<file path="src/rtl/md_fp32_pkg.sv">
// Shared fp32 field definitions and helpers for the pair-force pipeline
// (cutoff filter, fp32_sqrt_lut and the force stages behind them).
package md_fp32_pkg;

  localparam int         SIGN_BIT = 31;
  localparam int         EXP_MSB  = 30;
  localparam int         EXP_LSB  = 23;
  localparam logic [7:0] EXP_ALL1 = 8'hFF;

  // Tag width used by pipeline stages that carry the default packed index pair.
  localparam int PAIR_TAG_W = 16;

  // One candidate pair as it travels between stages.
  typedef struct packed {
    logic [31:0]           r2;
    logic [PAIR_TAG_W-1:0] tag;
  } pair_t;

  // True for +denormal, +normal; false for +/-0, any negative, inf and NaN.
  function automatic logic fp32_is_pos_finite_nonzero(input logic [31:0] v);
    return !v[SIGN_BIT] && (v[EXP_MSB:0] != '0) && (v[EXP_MSB:EXP_LSB] != EXP_ALL1);
  endfunction

  // True when v is a usable cutoff: non-negative and not NaN (+inf is allowed).
  function automatic logic fp32_is_valid_cutoff(input logic [31:0] v);
    return !v[SIGN_BIT] && !((v[EXP_MSB:EXP_LSB] == EXP_ALL1) && (v[EXP_LSB-1:0] != '0));
  endfunction

endpackage

</file>
<file path="src/rtl/sync_fifo_fwft.sv">
// First-word fall-through synchronous FIFO. The head entry is always visible
// on rdata; occupancy is tracked explicitly and full/empty derive from it.
module sync_fifo_fwft #(
  parameter  int WIDTH = 48,
  parameter  int DEPTH = 8,
  localparam int PTR_W = $clog2(DEPTH),
  localparam int LVL_W = $clog2(DEPTH) + 1
) (
  input  logic             clk,
  input  logic             rst_n,
  input  logic             clear,
  input  logic             push,
  input  logic             pop,
  input  logic [WIDTH-1:0] wdata,
  output logic [WIDTH-1:0] rdata,
  output logic [LVL_W-1:0] level
);

  logic [WIDTH-1:0] mem [DEPTH];
  logic [PTR_W-1:0] wr_ptr;
  logic [PTR_W-1:0] rd_ptr;
  logic             do_push;
  logic             do_pop;

  // Overflow/underflow and flush protection so callers may drive push/pop loosely.
  assign do_push = push && !clear && (level != LVL_W'(DEPTH));
  assign do_pop  = pop  && !clear && (level != '0);

  assign rdata = mem[rd_ptr];

  // Storage array: data only, never reset.
  always_ff @(posedge clk) begin
    if (do_push) mem[wr_ptr] <= wdata;
  end

  // Pointer and occupancy bookkeeping; pointers wrap naturally at DEPTH.
  always_ff @(posedge clk or negedge rst_n) begin
    if (!rst_n) begin
      wr_ptr <= '0;
      rd_ptr <= '0;
      level  <= '0;
    end else if (clear) begin
      wr_ptr <= '0;
      rd_ptr <= '0;
      level  <= '0;
    end else begin
      if (do_push) wr_ptr <= wr_ptr + 1'b1;
      if (do_pop)  rd_ptr <= rd_ptr + 1'b1;
      if (do_push && !do_pop)      level <= level + 1'b1;
      else if (!do_push && do_pop) level <= level - 1'b1;
    end
  end

endmodule

</file>
<file path="src/rtl/r2_cutoff_filter.sv">
// Cutoff-sphere filter ahead of the sqrt stage: drops pairs with r2 outside
// the cutoff, self-pairs and non-finite encodings, and queues survivors.
module r2_cutoff_filter
  import md_fp32_pkg::*;
#(
  parameter int TAG_W = 16,
  parameter int DEPTH = 8,
  parameter int CNT_W = 32
) (
  input  logic                   clk,
  input  logic                   rst_n,
  input  logic                   clear,
  input  logic [31:0]            cfg_rc2,
  input  logic                   in_valid,
  output logic                   in_ready,
  input  logic [31:0]            in_r2,
  input  logic [TAG_W-1:0]       in_tag,
  output logic                   out_valid,
  input  logic                   out_ready,
  output logic [31:0]            out_r2,
  output logic [TAG_W-1:0]       out_tag,
  output logic [$clog2(DEPTH):0] fifo_level,
  output logic [CNT_W-1:0]       cnt_pass,
  output logic [CNT_W-1:0]       cnt_drop
);

  localparam int LVL_W = $clog2(DEPTH) + 1;

  typedef struct packed {
    logic [31:0]      r2;
    logic [TAG_W-1:0] tag;
  } rec_t;

  rec_t wr_rec;
  rec_t rd_rec;
  logic accept;
  logic r2_pass;
  logic push;
  logic drop;
  logic pop;

  // Statistics counters hold at all-ones instead of wrapping.
  function automatic logic [CNT_W-1:0] sat_inc(input logic [CNT_W-1:0] c);
    return (&c) ? c : c + 1'b1;
  endfunction

  // For non-negative fp32 the 31-bit magnitude orders like an unsigned integer,
  // so a plain compare of bits [30:0] is a valid r2 < rc2 test.
  assign r2_pass = fp32_is_pos_finite_nonzero(in_r2) &&
                   fp32_is_valid_cutoff(cfg_rc2) &&
                   (in_r2[EXP_MSB:0] < cfg_rc2[EXP_MSB:0]);

  // No pop bypass: a full FIFO stalls upstream regardless of out_ready.
  assign in_ready  = rst_n && (fifo_level != LVL_W'(DEPTH));
  assign accept    = in_valid && in_ready;
  assign push      = accept && r2_pass && !clear;
  assign drop      = accept && !r2_pass && !clear;
  assign out_valid = (fifo_level != '0);
  assign pop       = out_valid && out_ready;

  assign wr_rec.r2  = in_r2;
  assign wr_rec.tag = in_tag;

  // Head is don't-care when empty; present zeros so reset shows clean outputs.
  assign out_r2  = out_valid ? rd_rec.r2  : '0;
  assign out_tag = out_valid ? rd_rec.tag : '0;

  sync_fifo_fwft #(
    .WIDTH ($bits(rec_t)),
    .DEPTH (DEPTH)
  ) u_fifo (
    .clk   (clk),
    .rst_n (rst_n),
    .clear (clear),
    .push  (push),
    .pop   (pop),
    .wdata (wr_rec),
    .rdata (rd_rec),
    .level (fifo_level)
  );

  // Pass/drop statistics; a flush zeroes them and ignores that edge's accept.
  always_ff @(posedge clk or negedge rst_n) begin
    if (!rst_n) begin
      cnt_pass <= '0;
      cnt_drop <= '0;
    end else if (clear) begin
      cnt_pass <= '0;
      cnt_drop <= '0;
    end else begin
      if (push) cnt_pass <= sat_inc(cnt_pass);
      if (drop) cnt_drop <= sat_inc(cnt_drop);
    end
  end

endmodule

</file>
<file path="config.mk">
export PLATFORM = asap7
export DESIGN_NAME = r2_cutoff_filter
export DESIGN_NICKNAME = d
export VERILOG_FILES = /design/src/rtl/md_fp32_pkg.sv /design/src/rtl/sync_fifo_fwft.sv /design/src/rtl/r2_cutoff_filter.sv
export SDC_FILE = /design/constraint.sdc
export NUM_CORES = 1
export LEC_CHECK = 0
export CORE_MARGIN = 0.5
export CORE_UTILIZATION = 50
export CORNER = TC
export DETAILED_ROUTE_END_ITERATION = 8
export DONT_BUFFER_PORTS = 1
export GPL_TIMING_DRIVEN = 0
export PLACE_DENSITY = 0.68
export SLEW_MARGIN = 0
export SYNTH_ARGS = -nofsm -noshare
export SYNTH_HDL_FRONTEND = slang
export SYNTH_HIERARCHICAL = 1
export SYNTH_MINIMUM_KEEP_SIZE = 0
export SYNTH_SLANG_ARGS = --single-unit
</file>
<file path="constraint.sdc">
# times in ps, capacitances in fF
create_clock -name clk -period 2190 [get_ports clk]
set_input_delay 657 -clock clk [delete_from_list [all_inputs] [get_ports clk]]
set_output_delay 657 -clock clk [all_outputs]
set_load 0.5 [all_outputs]
</file>
== After elaboration in Yosys (flattened, before gate mapping) ==
Memory sizes are Yosys's and may differ from the RTL's.
Index checks and enable logic that the tools add are counted.

* Bitwise logic cells: 0
* Muxes and demuxes: 17
* $lt $le $gt $ge: 1
* Add/subtract/negate cells: 6
* Eq/ne operators: 5
* $mul: 0
* Divide/modulo/power cells: 0
* Shifts and indexed selects: 0
* Reductions and logical operators: 38

{| class="wikitable"
|+ Operator list
! kind !! count
|-
| two-way mux 32 bit || 7
|-
| adder 32 x 1 -> 32 bit, second input constant || 2
|-
| AND reduction 32 bit || 2
|-
| < comparator 31 bit || 1
|-
| nonzero test 31 bit || 1
|-
| nonzero test 23 bit || 1
|-
| logical AND 1 bit || 19
|-
| two-way mux 16 bit || 1
|-
| two-way mux 3 bit || 4
|-
| two-way mux 4 bit || 3
|-
| == test 8 bit, second input constant || 1
|-
| inequality test 8 bit, second input constant || 1
|-
| nonzero test 2 bit || 4
|-
| logical NOT 1 bit || 7
|-
| adder 3 x 1 -> 3 bit, second input constant || 2
|-
| adder 4 x 1 -> 4 bit, second input constant || 1
|-
| inequality test 2 bit, second input constant || 2
|-
| inequality test 4 bit, second input constant || 1
|-
| AND reduction 2 bit || 2
|-
| nonzero test 4 bit || 1
|-
| subtractor 4 x 1 -> 4 bit, second input constant || 1
|-
| nonzero test 3 bit || 1
|-
| two-way mux 1 bit || 2
|}

* Memories kept: 1
* Output and inout port bits: 118
* Bits in registers: 74
* Latch bits: 0
* Memory bits (writable): 384
* Memory bits (read-only): 0

{| class="wikitable"
|+ Memory list
! memory !! words !! width !! rd ports !! clocked after memory_dff !! write ports !! RTL line !! text
|-
| u_fifo.mem || 8 || 48 || 1 || 0 || 1 || sync_fifo_fwft.sv:19 || <nowiki>logic [WIDTH-1:0] mem [DEPTH];</nowiki>
|}

== Longest topological paths before layout ==
Gate-level depths: netlist of run 1.

* Word-level depth: 15
* Gate-level depth with buffers: 16

== By module ==
Netlist of run 1, hierarchy kept.

{| class="wikitable"
|+ Modules (own cells, without submodules)
! module !! times used !! sequential area each (sq um) !! area each (sq um) !! cells an instance
|-
| sync_fifo_fwft || 1 || 115.765 || 286.439 || 2,398
|-
| r2_cutoff_filter || 1 || 24.261 || 71.909 || 580
|}

== Least setup slack after synthesis of run 1 ==
Ideal clock, no wire load.

* Kind: in2out
* From: input port rst_n
* To: output port in_ready
* Data arrival time: 675.5 ps
* Path buffers: 0
* Path slack: 857.5 ps
* Required time: 1,533.0 ps
* Cell stages on the path: 1
* Cells stage by stage: AND2x2

* Longest elaborated chain between the ends: 1

{| class="wikitable"
|+ Ends and longest elaborated chain
! element !! RTL line !! text
|-
| start, declared || r2_cutoff_filter.sv:11 || <nowiki>input logic rst_n,</nowiki>
|-
| logical AND 1 bit || r2_cutoff_filter.sv:54 || <nowiki>assign in_ready = rst_n && (fifo_level != LVL_W'(DEPTH));</nowiki>
|-
| end, declared || r2_cutoff_filter.sv:15 || <nowiki>output logic in_ready,</nowiki>
|}

No other way between the ends.

== Worst setup path after layout of run 1 ==
Same ends and word-level chain as after synthesis.

==> results.md, run 1 <==
* Synthesis Warnings at 33
* RePlAce Congestion at 0.600
* DRT M2 WL at around 3.5 mm
* Setup violators final at 0
* Status: completed
* Clk slew on worst S/H paths at approximately 17 ps
* Die width at between 20 and 30 microns
* Max-cap violation count at 0
* TNS Setup at 0 ps
* Root buffer cell: BUFx8
* Least-Margin Pin Slew at 170 ps
* IO buf count at 0
* Post-CTS sizing at 0
* CP bufs+invs at 0
* Hold Path Class: flop to flop
* Logic gate share of total power at 7.8%
* Antenna Violating Nets Remaining at 0
* Switching portion of total power at between 20% and 30%
* Rel. slew slack at a little under half
* WL M3 at around 5 mm
* Ranking of synthesized cells by area: DFFHQNx1 31%, DFFASRHQNx1 7.8%, AO21x1 7.5%
* Share of post-route cells with drive strength above 1 at roughly 29%
* Crit path required time at 1533 ps
* Crit path cell chain: AND2x2
* Gr ovfl total at 0
* Max stage delay on crit path at between 50 and 60 ps
* Yosys top cell by area: DFFHQNx1
* Vias post-DR at approximately 29,000
* Setup Skew at ~13 ps
* Crit. End Element: output pin
* Final nets at about 3,200
* Core box area at 714 sq um
* DRT iter0 DRCs at between 600 and 700
* Post-layout util at a little over half
* Ant diodes at 0
* DR WL/cell at 3.03 microns
* # clock sinks at ~460
* Most frequent cells in the layout: 502 x INVx1, 384 x DFFHQNx1, 309 x AO21x1, 256 x OA21x2, 222 x OR4x1
* Int Power at around 0.00036 W
* Commonest non-fill, non-tap cell in the layout: INVx1
* M4 wire length at ~1.4 mm
* Residual DRC at 0
* Tot Pwr at 0.000475 W
* Peak VDD IR at roughly 0.9 mV
* Tot GR Track Use at 15.3%
* TritonCTS clock tree: built
* TritonRoute pass-1 iters at 4
* RSZ-0062 raised after global routing: false
* Die area at 771 sq um
* Critical Path Source Type: input port
* Worst skew pair latency at around 100 ps
* CP Data Arrival Time at around 760 ps
* First-pass GRT wire length at 14.7 mm
* Initial Utilization at about half
* Htree depth at 1
* Pleak at between 300 and 400 nW
* Crit-path max FO at 76
* NetSw at 0.000112 W
* Synthesized flop and latch total at between 400 and 500
* Die height at between 20 and 30 microns
* Final WL at 10.2 mm
* Clock power share at 41.6%
* Final worst path period share at around two thirds
* Final Slew Violations at 0
* Hold buffers post-CTS at 0
* Distinct cells, synth at between 40 and 50
* Avg Vias per Cell at ~8.6
* Area Growth Syn to Fin at 6.23%
* Cell Rows at 99
* Mapped Area at approximately 360 sq um
* Fin. Hold Viols at 0
* Setup slack, reg-to-reg at ~1600 ps
* Post-synthesis sequential area ratio at roughly 40%
* Synthesized instance count at 2,978
* Post-CTS Setup Bufs at 0
* Top cell type's share of synthesized area at 31.2%
* Total CTS buffers at 27
* Reg power frac at 50.6%
* Fmax at approximately 710 MHz
* Final worst path period need at roughly 1400 ps
* Vias in the first global route at 25,100
* Largest net degree at the start of global routing at between 70 and 80
* Hpwl dp at between 7 and 8 mm
* Syn avg cell area at roughly 0.12 sq um
* Io pins at about 200
* Kind of critical path: input port to output pin
* Power Density at 1250 nW/um^2
* Cell family with most CP delay: simple AND/OR/NAND/NOR gates
* CTS max path bufs at 3
* CP max stage cell: AND2x2
[synthesized netlist by cell type, drive strengths merged]
cell type	count
INV	503
DFFHQN	384
AO21	326
BUF	268
OA21	256
OR4	222
AND4	199
OA211	173
NAND2	160
OR3	85
AND2	76
DFFASRHQN	74
NOR2	72
AND3	34
XNOR2	26
OAI21	23
OR5	15
OR2	14
AOI21	12
AO221	10
AO22	9
AND5	7
AO32	5
AO31	4
NOR3	4
AOI211	3
MAJ	3
AOI22	2
NAND3	2
OA31	2
TIEHI	2
AO211	1
AO33	1
FA	1
[per-layer routing]
layer	GRT usage (%)	vias to the layer above	share of wire, %
M1	-	10400	-
M2	35.4	15600	34
M3	32.1	2443	49
M4	4.23	264	14
M5	2.50	7	2.6
M6	0	2	0.098
M7	0	-	0
[metrics by stage]
step | hold WS [ps] | instance area, sq um | std cells | setup WS (ps)
floorplan | 57.3 | 361 | 3050 | 857
global route | 61.1 | 381 | 3347 | 786
finish | 59.8 | 381 | 3347 | 773
detailed placement | 61.0 | 369 | 3298 | 808
CTS | 60.2 | 381 | 3347 | 811
global placement | 59.4 | 369 | 3298 | 811
[area by class of cell]
type | instances | area (sq um)
clock buffer | 40 | 10.7
clock inverter | 9 | 1.27
buffer | 268 | 21.1
multi-input combinational | 1747 | 175
inverter | 503 | 22.0
sequential | 458 | 140
fill | 3733 | 334
tap | 248 | 7.23
tie | 74 | 3.24
[power groups by stage]
stage | Sequential [W] | Clock, W | Combinational [W]
floorplan | 0.000248 | 0 | 0.0000323
CTS | 0.000241 | 0.000197 | 0.0000367
global placement | 0.000249 | 0 | 0.0000363
finish | 0.000241 | 0.000198 | 0.0000369
detailed placement | 0.000249 | 0 | 0.0000365
global route | 0.000241 | 0.000205 | 0.0000384
[state kept, by name, summed over array words and instances, names as in the netlist]
register       flops
u_fifo/mem       384
cnt_drop          32
cnt_pass          32
u_fifo/level       4
u_fifo/rd_ptr      3
u_fifo/wr_ptr      3
[worst reg2reg max path, stage delays in order, from the launching register on]
cell and delay, ps:
DFFASRHQNx1 82, INVx1 48, OR4x1 37, AND2x2 31, NAND2x1 19, OR4x1 58, NOR2x1 64, OA211x2 51
BUFx6f 26, BUFx2 39, NAND2x1 18, FAx1 35, INVx1 20, OR4x1 39, OA211x2 36, OR3x1 29
[path summary, 6_finish.rpt]
path / endpoint / cells after the start / startpoint
max: in_ready / 1 / rst_n
min: cnt_pass[28] / 1 / cnt_pass[28]
max reg2reg: u_fifo/level[2] / 15 / u_fifo/level[0]
min reg2reg: cnt_pass[28] / 1 / cnt_pass[28]
max in group asynchronous: cnt_pass[21] / 0 / rst_n
min in group asynchronous: cnt_drop[2] / 0 / rst_n
[cell families after synthesis]
group / count (synthesis) / share of synthesized area (%)
simple gates: 890 / 23.8
compound gates: 827 / 23.7
flops: 458 / 39.1
other cells: 2 / 0.0244
xor+xnor: 26 / 1.16
fa+ha+maj: 4 / 0.167
buf+inv: 771 / 12.0
Note: power is estimated with default switching activity, not from simulation.
==> run 2, diff against run 1 <==
--- a/config.mk
+++ b/config.mk
@@ -5,6 +5,7 @@
 export SDC_FILE = /design/constraint.sdc
 export NUM_CORES = 1
 export LEC_CHECK = 0
+export ABC_AREA = 1
 export CORE_MARGIN = 0.5
 export CORE_UTILIZATION = 50
 export CORNER = TC
==> constraint.sdc (replaced) <==
# times in ps, capacitances in fF
create_clock -name clk -period 1310 [get_ports clk]
set_input_delay 393 -clock clk [delete_from_list [all_inputs] [get_ports clk]]
set_output_delay 393 -clock clk [all_outputs]
set_load 0.5 [all_outputs]
==> run 2 against run 1 <==
- register-to-register slack worse by 800 ps
- die area is 2.6% higher
- combinational power grew to 12 times the previous value
- power grew to 2.6 times the previous value
- sequential share of layout area is 1.0 points lower
- sequential power is 83% higher
- hold slack worse by 9.4 ps
- synthesized area is 2.7% higher
- setup slack worse by 320 ps
- wire length is 14% lower
- clock power is 78% higher
==> results.md, run 2 <==
* Status: completed
* Ys async rst share at between 10% and 20%
* # clock sinks at 458
* Hold Path Class: flop to flop
* Setup violators final at 0
* RR Startpoint: u_fifo/level[2]
* Tot Pwr at 0.00125 W
* Syn avg cell area at 0.130 sq um
* Finished Layout Cells at 3,209
* Least-Margin Pin Slew at about 130 ps
* Top cell type's share of synthesized area at 30.4%
* Reg2reg end: u_fifo/mem[7][12]
* Distinct cells, synth at 39
* RePlAce Congestion at 0.576
* Final worst path period need at 853 ps
* Residual DRC at 0
* Crit-path max FO at 10
* Die height at between 20 and 30 microns
* Antenna Violating Nets Remaining at 0
* Crit. End Element: flop
* Clk slew on worst S/H paths at approximately 18 ps
* Worst reg2reg path depth at 13
* Placement Setup Slack at about 360 ps
* Die area at a little under 800 sq um
* Tot GR Track Use at about an eighth
* Htree depth at 1
* Hold buffers post-CTS at 0
* TritonCTS clock tree: built
* DRT M2 WL at 3.29 mm
* Largest net degree at the start of global routing at 76
* TNS Setup at 0 ps
* Largest register FFs at 384
* Top reg by flops: u_fifo/mem
* End of the critical path: u_fifo/mem[7][24]
* Area Growth Syn to Fin at 6.36%
* Mapped Area at approximately 370 sq um
* Vias post-DR at ~25,000
* Crit. Startpoint: in_r2[30]
* Die width at ~28 microns
* IO buf count at 0
* Avg Vias per Cell at 7.81
* Vias in the first global route at around 23,000
* Crit path required time at around 1400 ps
* Setup slack, reg-to-reg at around 750 ps
* Max-cap violation count at 0
* Ranking of synthesized cells by area: DFFHQNx1 30%, AO21x1 13%, NAND2x1 13%
* Fin. Hold Viols at 0
* Power Density at roughly 3200 nW/um^2
* Post-CTS sizing at 0
* Largest regs: u_fifo/mem: 384 flops, cnt_drop: 32 flops, cnt_pass: 32 flops
* Kind of critical path: input port to flop
* Critical Path Source Type: input port
* Synthesized instance count at 2,838
* Yosys top cell by area: DFFHQNx1
* Top cells by count, synth: 561 x AO21x1, 547 x NAND2x1, 386 x OAI21x1
* Hpwl dp at roughly 6.5 mm
* TritonRoute pass-1 iters at 3
* Fmax at about 1200 MHz
* Commonest non-fill, non-tap cell in the layout: AO21x1
* Initial Utilization at approximately 50%
* Cell Rows at 100
* DR WL/cell at between 2 and 3 microns
* CP Data Arrival Time at 939 ps
* WL M3 at 4.25 mm
* CTS max path bufs at 3
* Final worst path period share at about 65%
* M4 wire length at ~940 microns
* Peak VDD IR at approximately 2.4 mV
* Io pins at 203
* Post-synthesis sequential area ratio at approximately two fifths
* DRT iter0 DRCs at roughly 470
* RSZ-0062 raised after global routing: false
* Pleak at ~370 nW
* Post-CTS Setup Bufs at 0
* Total CTS buffers at 26
* Final nets at just over 3,000
* Core box area at roughly 730 sq um
* Cell count after placement at ~3,200
* Final WS setup at between 400 and 500 ps
* Worst skew pair latency at just over 100 ps
* Synthesized flop and latch total at 458
* Setup Skew at approximately 12 ps
* Rel. slew slack at between 50% and 60%
* Share of post-route cells with drive strength above 1 at between 15 and 20%
* First-pass GRT wire length at around 13 mm
* Root buffer cell: BUFx8
* Synthesis Warnings at 33
* Top-count cell post-synth: AO21x1
* Final Slew Violations at 0
* Gr ovfl total at 0
* Most frequent cells in the layout: 561 x AO21x1, 547 x NAND2x1, 386 x OAI21x1, 384 x DFFHQNx1, 168 x NOR2x1
* Ys flop type: DFFHQNx1
* Ant diodes at 0
* Final WL at between 8 and 9 mm
## run 2: cell count changes after synthesis, moves of 97 or more
cell,before,now
AND4x1,199,3
AO21x1,309,561
INVx1,502,142
NAND2x1,159,547
NOR2x1,71,168
OA211x2,173,0
OA21x2,256,10
OAI21x1,23,386
OR4x1,222,4
## run 2: layout make-up
class | instances | area [sq um]
tie | 74 | 3.24
tap | 251 | 7.32
clock inverter | 6 | 0.773
multi-input combinational | 1994 | 199
sequential | 458 | 140
clock buffer | 42 | 12.1
fill | 3926 | 339
inverter | 149 | 6.68
buffer | 235 | 22.1
## run 2: cell families (layout without fill, tap and decap cells)
kind of cell,after synthesis,after routing,share of synthesized area [%]
AO/OA/AOI/OAI,1026,1026,28.1
AND/OR/NAND/NOR,901,901,23.2
flip-flops,458,458,38.1
buffers and inverters,384,432,7.81
XOR/XNOR,58,58,2.53
adder cells (fa/ha/maj),9,9,0.341
other,2,74,0.0238
## run 2: how the worst min path moves through the flow
stage / start / to / cells after the start
2_1_floorplan: u_fifo/mem[5][0] / u_fifo/mem[5][0] / 1
3_3_place_gp: u_fifo/mem[1][0] / u_fifo/mem[1][0] / 1
3_5_place_dp: u_fifo/mem[1][0] / u_fifo/mem[1][0] / 1
4_1_cts: u_fifo/mem[1][0] / u_fifo/mem[1][0] / 1
5_1_grt: u_fifo/mem[5][26] / u_fifo/mem[5][26] / 1
6_report: u_fifo/mem[5][25] / u_fifo/mem[5][25] / 1
## run 2: critical path, stage by stage
cell,delay [ps]
BUFx3,24
XOR2x1,29
NOR2x1,21
NAND3x1,18
NOR2x1,26
NAND2x1,19
AOI21x1,37
INVx2,23
NAND3x2,41
NOR2x1,40
INVx1,20
NOR2x1,15
OAI21x1,28
NOR2x1,58
BUFx3,51
BUFx2,41
AO21x1,28
## run 2: routing by layer
layer / up-vias / share of wire, % / track usage [%]
M6: 0 / 0 / 0
M3: 1482 / 49 / 26.6
M7: - / 0 / 0
M1: 9421 / - / -
M4: 212 / 11 / 3.65
M2: 14000 / 38 / 30.7
M5: 0 / 2.7 / 2.21
## run 2: through the flow
step / area, sq um / util (%) / hold slack (ps)
CTS: 391 / 53.6 / 50.8
finish: 391 / 53.6 / 50.4
floorplan: 371 / - / 49.3
global placement: 378 / 51.8 / 50.3
global route: 391 / 53.6 / 51.7
detailed placement: 378 / 51.8 / 50.9
## run 2: power by group
group / switching (W) / internal [W] / total, W
sequential: 0.0000176 / 0.000423 / 0.000440
combinational: 0.000221 / 0.000230 / 0.000452
clock: 0.000153 / 0.000200 / 0.000353
